<file path="src/rtl/lcd_pkg.sv">
// Shared types, HD44780 command constants and helpers for the LCD bus arbiter.
package lcd_pkg;

  localparam int unsigned DATA_W  = 8;
  localparam int unsigned STATE_W = 3;

  // Bus sequencing states.
  typedef enum logic [STATE_W-1:0] {
    IDLE  = 3'd0,
    SETUP = 3'd1,
    PULSE = 3'd2,
    HOLD  = 3'd3,
    WAIT  = 3'd4
  } lcd_bus_state_t;

  // One captured LCD write: register select plus data byte.
  typedef struct packed {
    logic              rs;
    logic [DATA_W-1:0] data;
  } lcd_byte_t;

  // HD44780 instruction bytes.
  localparam logic [DATA_W-1:0] CMD_CLEAR        = 8'h01;
  localparam logic [DATA_W-1:0] CMD_RETURN_HOME  = 8'h02;
  localparam logic [DATA_W-1:0] CMD_FUNCTION_SET = 8'h38;
  localparam logic [DATA_W-1:0] CMD_DISPLAY_ON   = 8'h0C;
  localparam logic [DATA_W-1:0] CMD_ENTRY_MODE   = 8'h06;
  localparam logic [DATA_W-1:0] CMD_SET_LINE1    = 8'h80;
  localparam logic [DATA_W-1:0] CMD_SET_LINE2    = 8'hC0;

  // Clear (0x01) and return-home (0x02/0x03) need the long busy-wait.
  function automatic logic is_long_cmd(input logic rs, input logic [DATA_W-1:0] data);
    return (!rs) && (data[7:2] == 6'd0) && (data[1:0] != 2'b00);
  endfunction

  function automatic int unsigned max2(input int unsigned a, input int unsigned b);
    return (a > b) ? a : b;
  endfunction

endpackage

</file>
<file path="src/rtl/lcd_bus_arbiter_if.sv">
// Handshake and LCD pin bundle between two requesters, the arbiter and the panel.
//   req*/rs*/data*   : requester byte offer (driven by requesters)
//   ack*             : one-cycle capture pulse back to each requester
//   busy             : arbiter is mid-transaction
//   lcd_e/rs/rw/data : HD44780 parallel bus pins
interface lcd_bus_arbiter_if;
  import lcd_pkg::*;

  logic              req0;
  logic              rs0;
  logic [DATA_W-1:0] data0;
  logic              ack0;
  logic              req1;
  logic              rs1;
  logic [DATA_W-1:0] data1;
  logic              ack1;
  logic              busy;
  logic              lcd_e;
  logic              lcd_rs;
  logic              lcd_rw;
  logic [DATA_W-1:0] lcd_data;

  // Requester side: offers bytes, observes acks and the bus.
  modport master (
    output req0, rs0, data0, req1, rs1, data1,
    input  ack0, ack1, busy, lcd_e, lcd_rs, lcd_rw, lcd_data
  );

  // Arbiter side.
  modport slave (
    input  req0, rs0, data0, req1, rs1, data1,
    output ack0, ack1, busy, lcd_e, lcd_rs, lcd_rw, lcd_data
  );

endinterface

</file>
<file path="src/rtl/lcd_rr_arb2.sv">
// Two-way round-robin arbiter (combinational).
//   req[1:0]   : pending requests
//   last_grant : index of the requester granted most recently
//   gnt[1:0]   : one-hot grant, all-zero when nothing is requested
module lcd_rr_arb2 (
  input  logic [1:0] req,
  input  logic       last_grant,
  output logic [1:0] gnt
);

  // On a tie the requester that was not granted last wins.
  assign gnt[0] = req[0] & (~req[1] |  last_grant);
  assign gnt[1] = req[1] & (~req[0] | ~last_grant);

endmodule

</file>
<file path="src/rtl/lcd_bus_arbiter.sv">
// Shares one HD44780 8-bit bus between two requesters, sequencing RS/DATA/E
// with programmable setup, pulse, hold and post-write busy-wait times.
//   clk, reset : clock, asynchronous active-high reset
//   bus        : requester handshakes, busy flag and LCD pins (slave side)
module lcd_bus_arbiter
  import lcd_pkg::*;
#(
  parameter int unsigned CNT_SETUP = 4,
  parameter int unsigned CNT_PULSE = 50,
  parameter int unsigned CNT_HOLD  = 4,
  parameter int unsigned CNT_SHORT = 5000,
  parameter int unsigned CNT_LONG  = 200_000
) (
  input  logic              clk,
  input  logic              reset,
  lcd_bus_arbiter_if.slave  bus
);

  localparam int unsigned CNT_MAX =
    max2(max2(max2(CNT_SETUP, CNT_PULSE), max2(CNT_HOLD, CNT_SHORT)), CNT_LONG);
  localparam int unsigned CNT_W = $clog2(CNT_MAX) + 1;

  // Counter reload values: a phase of N cycles counts N-1 down to 0.
  localparam logic [CNT_W-1:0] RL_SETUP = CNT_W'(CNT_SETUP - 1);
  localparam logic [CNT_W-1:0] RL_PULSE = CNT_W'(CNT_PULSE - 1);
  localparam logic [CNT_W-1:0] RL_HOLD  = CNT_W'(CNT_HOLD - 1);
  localparam logic [CNT_W-1:0] RL_SHORT = CNT_W'(CNT_SHORT - 1);
  localparam logic [CNT_W-1:0] RL_LONG  = CNT_W'(CNT_LONG - 1);

  localparam logic [STATE_W-1:0] ST_IDLE  = IDLE;
  localparam logic [STATE_W-1:0] ST_SETUP = SETUP;
  localparam logic [STATE_W-1:0] ST_PULSE = PULSE;
  localparam logic [STATE_W-1:0] ST_HOLD  = HOLD;
  localparam logic [STATE_W-1:0] ST_WAIT  = WAIT;

  logic [STATE_W-1:0] state_q, state_d;
  logic [CNT_W-1:0]   cnt_q, cnt_d;
  logic               last_grant_q, last_grant_d;
  lcd_byte_t          byte_q, byte_d;
  logic               ack0_q, ack0_d;
  logic               ack1_q, ack1_d;
  logic               busy_q, busy_d;
  logic               e_q, e_d;
  logic [1:0]         gnt;
  logic               cnt_zero;

  lcd_rr_arb2 u_arb (
    .req        ({bus.req1, bus.req0}),
    .last_grant (last_grant_q),
    .gnt        (gnt)
  );

  assign cnt_zero = (cnt_q == '0);

  // State, counter and registered outputs.
  always_ff @(posedge clk or posedge reset) begin
    if (reset) begin
      state_q      <= ST_IDLE;
      cnt_q        <= '0;
      last_grant_q <= 1'b1;
      byte_q       <= '0;
      ack0_q       <= 1'b0;
      ack1_q       <= 1'b0;
      busy_q       <= 1'b0;
      e_q          <= 1'b0;
    end else begin
      state_q      <= state_d;
      cnt_q        <= cnt_d;
      last_grant_q <= last_grant_d;
      byte_q       <= byte_d;
      ack0_q       <= ack0_d;
      ack1_q       <= ack1_d;
      busy_q       <= busy_d;
      e_q          <= e_d;
    end
  end

  // Next-state and next-output logic; counter reloads on every state entry.
  always_comb begin
    state_d      = state_q;
    cnt_d        = cnt_q;
    last_grant_d = last_grant_q;
    byte_d       = byte_q;
    ack0_d       = 1'b0;
    ack1_d       = 1'b0;
    e_d          = 1'b0;

    case (state_q)
      ST_IDLE: begin
        if (gnt != 2'b00) begin
          state_d      = ST_SETUP;
          cnt_d        = RL_SETUP;
          ack0_d       = gnt[0];
          ack1_d       = gnt[1];
          last_grant_d = gnt[1];
          byte_d.rs    = gnt[1] ? bus.rs1   : bus.rs0;
          byte_d.data  = gnt[1] ? bus.data1 : bus.data0;
        end
      end
      ST_SETUP: begin
        if (cnt_zero) begin
          state_d = ST_PULSE;
          cnt_d   = RL_PULSE;
          e_d     = 1'b1;
        end else begin
          cnt_d = cnt_q - CNT_W'(1);
        end
      end
      ST_PULSE: begin
        if (cnt_zero) begin
          state_d = ST_HOLD;
          cnt_d   = RL_HOLD;
        end else begin
          cnt_d = cnt_q - CNT_W'(1);
          e_d   = 1'b1;
        end
      end
      ST_HOLD: begin
        if (cnt_zero) begin
          state_d = ST_WAIT;
          cnt_d   = is_long_cmd(byte_q.rs, byte_q.data) ? RL_LONG : RL_SHORT;
        end else begin
          cnt_d = cnt_q - CNT_W'(1);
        end
      end
      ST_WAIT: begin
        if (cnt_zero) begin
          state_d = ST_IDLE;
          cnt_d   = '0;
        end else begin
          cnt_d = cnt_q - CNT_W'(1);
        end
      end
      default: begin
        state_d = ST_IDLE;
        cnt_d   = '0;
      end
    endcase

    busy_d = (state_d != ST_IDLE);
  end

  assign bus.ack0     = ack0_q;
  assign bus.ack1     = ack1_q;
  assign bus.busy     = busy_q;
  assign bus.lcd_e    = e_q;
  assign bus.lcd_rs   = byte_q.rs;
  assign bus.lcd_data = byte_q.data;
  assign bus.lcd_rw   = 1'b0;

endmodule

</file>
<file path="src/flat_wrapper.sv">
// flat-port wrapper written by rule: the top's interface ports become plain ports
module lcd_bus_arbiter_flat import lcd_pkg::*;
#(
  parameter int unsigned CNT_SETUP = 4,
  parameter int unsigned CNT_PULSE = 50,
  parameter int unsigned CNT_HOLD  = 4,
  parameter int unsigned CNT_SHORT = 5000,
  parameter int unsigned CNT_LONG  = 200_000
)
  (clk, reset, bus_req0, bus_rs0, bus_data0, bus_req1, bus_rs1, bus_data1, bus_ack0, bus_ack1, bus_busy, bus_lcd_e, bus_lcd_rs, bus_lcd_rw, bus_lcd_data);
  lcd_bus_arbiter_if bus_i ();
  input  logic clk;
  input  logic reset;
  input wire logic [$bits(bus_i.req0)-1:0] bus_req0;
  input wire logic [$bits(bus_i.rs0)-1:0] bus_rs0;
  input wire logic [$bits(bus_i.data0)-1:0] bus_data0;
  input wire logic [$bits(bus_i.req1)-1:0] bus_req1;
  input wire logic [$bits(bus_i.rs1)-1:0] bus_rs1;
  input wire logic [$bits(bus_i.data1)-1:0] bus_data1;
  output wire logic [$bits(bus_i.ack0)-1:0] bus_ack0;
  output wire logic [$bits(bus_i.ack1)-1:0] bus_ack1;
  output wire logic [$bits(bus_i.busy)-1:0] bus_busy;
  output wire logic [$bits(bus_i.lcd_e)-1:0] bus_lcd_e;
  output wire logic [$bits(bus_i.lcd_rs)-1:0] bus_lcd_rs;
  output wire logic [$bits(bus_i.lcd_rw)-1:0] bus_lcd_rw;
  output wire logic [$bits(bus_i.lcd_data)-1:0] bus_lcd_data;
  assign bus_i.req0 = bus_req0;
  assign bus_i.rs0 = bus_rs0;
  assign bus_i.data0 = bus_data0;
  assign bus_i.req1 = bus_req1;
  assign bus_i.rs1 = bus_rs1;
  assign bus_i.data1 = bus_data1;
  assign bus_ack0 = bus_i.ack0;
  assign bus_ack1 = bus_i.ack1;
  assign bus_busy = bus_i.busy;
  assign bus_lcd_e = bus_i.lcd_e;
  assign bus_lcd_rs = bus_i.lcd_rs;
  assign bus_lcd_rw = bus_i.lcd_rw;
  assign bus_lcd_data = bus_i.lcd_data;
  lcd_bus_arbiter #(.CNT_SETUP(CNT_SETUP), .CNT_PULSE(CNT_PULSE), .CNT_HOLD(CNT_HOLD), .CNT_SHORT(CNT_SHORT), .CNT_LONG(CNT_LONG)) u_core (.clk(clk), .reset(reset), .bus(bus_i));
endmodule
</file>
<file path="config.mk">
export PLATFORM = asap7
export DESIGN_NAME = lcd_bus_arbiter_flat
export DESIGN_NICKNAME = d
export VERILOG_FILES = /design/src/rtl/lcd_pkg.sv /design/src/rtl/lcd_bus_arbiter_if.sv /design/src/rtl/lcd_rr_arb2.sv /design/src/rtl/lcd_bus_arbiter.sv /design/src/flat_wrapper.sv
export SDC_FILE = /design/constraint.sdc
export NUM_CORES = 1
export LEC_CHECK = 0
export BUFFER_PORTS_ARGS = -buffer_cell BUFx2_ASAP7_75t_R
export CORE_MARGIN = 1.5
export CORE_UTILIZATION = 50
export CORNER = BC
export CTS_BUF_LIST = BUFx4_ASAP7_75t_R BUFx8_ASAP7_75t_R
export CTS_CLUSTER_SIZE = 8
export DETAILED_ROUTE_END_ITERATION = 7
export PLACE_DENSITY = 0.73
export SYNTH_ARGS = -nofsm -noshare
export SYNTH_HDL_FRONTEND = slang
export SYNTH_HIERARCHICAL = 1
export SYNTH_MINIMUM_KEEP_SIZE = 0
export SYNTH_SLANG_ARGS = --single-unit
</file>
<file path="constraint.sdc">
# times in ps, capacitances in fF
create_clock -name clk -period 280 [get_ports clk]
set_input_delay 28 -clock clk [delete_from_list [all_inputs] [get_ports clk]]
set_output_delay 28 -clock clk [all_outputs]
set_load 3 [all_outputs]
</file>
==> impl_metrics.ini <==
[floorplan]
core_um2 = 62.15
ios = 36
dieHeight_um = 10.99
start_util_pct = 51.35
num_rows = 29
die_x_um = 10.99
die_area_um2 = 120.8

[timing]
max_slew.worst_pin.slew_ps = 73.56
tns_ps = 0
clock.fmax_mhz = 4127
period_minus_slack_ps = 242.3
rsz0062_at_grt = false
relSlewSlack_pct = 77.01
hold_viol_final = 0
finClkSkew_ps = 2.620
finalCritPeriodShare_pct = 86.55
drv_slew = 0
finalSetupViolCount = 0

[synth]
yosys.area.top_type_share_pct = 42.76
syn_inst = 229
yosysSeqAreaShare_pct = 42.76
synth_warnings = 34
netlist_top_cells_count = DFFASRHQNx1, INVx1, AND3x1
post-synth-top-count-cell = DFFASRHQNx1
netlist_area_um2 = 31.92
avgSynthCellArea_um2 = 0.1394
synth-async-reset-ratio_pct = 100.0
ys_seq_elements = 36
synthDistinctLibCells = 31
synth_top_flop_cell = DFFASRHQNx1
synth.area.top_cells = DFFASRHQNx1, AOI21x1, AND3x1, OA211x2, INVx1
synth_area_leader_cell = DFFASRHQNx1

[pwr]
vdd_drop_max_mv = 5.382
p_leak_nw = 19.37
p_per_area_nw_per_um2 = 27960

[placed_design]
dpl.hpwl_um = 452.1
io_buffers = 34
place_congestion = 0.5616
dp_cells = 349

[route]
wl_um = 585
initialDrtViolationCount = 72
route.m4.wl_um = 70
num_vias = 2283
viasPerCell = 6.395
wl_m2_um = 208
top_layer = M5
drc = 0
ant_nets = 0
first_pass_iters = 4
wl_m3_um = 291
wl_per_cell_um = 1.639

[cts]
cts_sinks = 36
clk_pin_slew_ps = 16
cts_buffer_depth = 2
cts-root-buf = BUFx4
cts_tree = built
htree_levels = 2
cts_made_buffers = 5
cts_setup_buffers = 0
clock_latency_ps = 41

[global_routing]
gr-total-overflow = 0
grt_use_total_pct = 6.103
first_global_vias = 2150
grt_max_degree = 31
grt_pass1_wl_um = 990

[final_layout]
drive_above_1_share_pct = 31.77
nNetsFinal = 321
fin_util_pct = 60.87
stdcell_count = 357
area_growth_pct = 18.55
diodes = 0

[critical_path]
worst-setup-path-type = reg2reg
critPathSlowestCell = DFFASRHQNx1
startpoint_type = register
end_kind = register
critPathRequiredTime_ps = 307
crit_top_cell = AND5x2
crit_family = simple AND/OR/NAND/NOR gates
arrival_ps = 270
crit_path_max_fanout = 10
max_stage_delay_ps = 59
path_buf_inv = 0
path_cells = AND5x2 > AND4x1 > AND5x2 > AO32x1 > AO21x2

[outcome]
run_status = completed

[run]
max_cap_violations = 0

[hold_path]
hold_class = in2async
what timing repair did:
action                    4_1_cts  5_1_grt
hold endpoints to repair        6        0
hold buffers                    1        0
resized for setup               0        0
per-layer routing:
metal | global-route usage, % | vias up
M2 | 12.57 | 1237
M1 | - | 895
M7 | 0 | -
M6 | 0 | 0
M4 | 3.088 | 19
M5 | 1.561 | 0
M3 | 12.49 | 132
cells by family after synthesis:
kind of cell,after synthesis,share of synthesized area [%]
xor+xnor,3,1.508
other cells,2,0.2741
buf+inv,48,8.725
flops,36,42.76
compound gates,71,24.94
simple gates,69,21.79
final timing paths:
kind,startpoint,to,slack [ps],cells past startpoint
min in group clk,bus_data0[7],u_core/bus.lcd_data[7],11,4
max in group asynchronous,reset,u_core/bus.lcd_data[3],216,4
hold reg to reg,u_core/bus.lcd_data[0],u_core/bus.lcd_data[0],40,1
hold / removal,reset,u_core/bus.lcd_data[6],6,3
setup / recovery,u_core/cnt_q[0],u_core/cnt_q[17],38,5
setup reg to reg,u_core/cnt_q[0],u_core/cnt_q[17],38,5
layout by cell type, fill, tap and decap left out, types with 4 or more instances in the layout:
master,instances
OR3x2,4
BUFx3,6
AO21x2,4
NOR2x1,4
AOI21x1,17
BUFx2,35
AND2x2,8
BUFx4,5
OA211x2,13
INVx1,34
DFFASRHQNx1,36
OAI21x1,7
OA21x2,10
AO32x1,4
AND4x1,7
AND3x1,18
NAND2x1,15
TIEHIx1,36
AO21x1,11
OR3x1,5
per-stage QoR:
stage / cell area [um^2] / hold slack [ps] / setup slack, ps / total power [mW]
after global placement: 36.90 / 36.58 / 44.53 / 0.9182
after CTS: 37.84 / 5.800 / 40.32 / 1.058
after floorplan: 33.45 / 38.04 / 58.84 / 0.8638
after detailed placement: 36.90 / 36.53 / 42.63 / 0.9239
final: 37.84 / 5.735 / 37.67 / 1.058
after global routing: 37.84 / 6.675 / 33.04 / 1.096
layout make-up:
cell class	instances	area, um^2
Fill cell	347	24.32
Clock buffer	7	0.8602
Inverter	35	1.545
Tie cell	37	1.618
Timing Repair Buffer	41	3.076
Tap cell	58	1.691
Sequential cell	36	13.65
Multi-Input combinational cell	143	15.40
registers in the layout, summed over array words and instances (netlist names):
name                 count
u_core/bus.ack1          1
u_core/cnt_q            19
u_core/bus.lcd_e         1
u_core/bus.lcd_rs        1
u_core/bus.ack0          1
u_core/last_grant_q      1
u_core/bus.lcd_data      8
u_core/state_q           3
u_core/bus.busy          1
worst reg2reg max path, delay by kind of cell (launching register included):
family / cells / stage delay (ps)
AOI/OAI and AO/OA: 2 / 37
DFF: 1 / 59
and+or+nand+nor: 3 / 134
power breakdown:
| group | internal [mW] | switching, mW | leakage (nW) | total (mW) |
|---|---|---|---|---|
| sequential | 0.284 | 0.0896 | 4.04 | 0.373 |
| combinational | 0.268 | 0.280 | 14.6 | 0.548 |
| clock | 0.0748 | 0.0622 | 0.685 | 0.137 |
(Power assumes the default switching activity.)
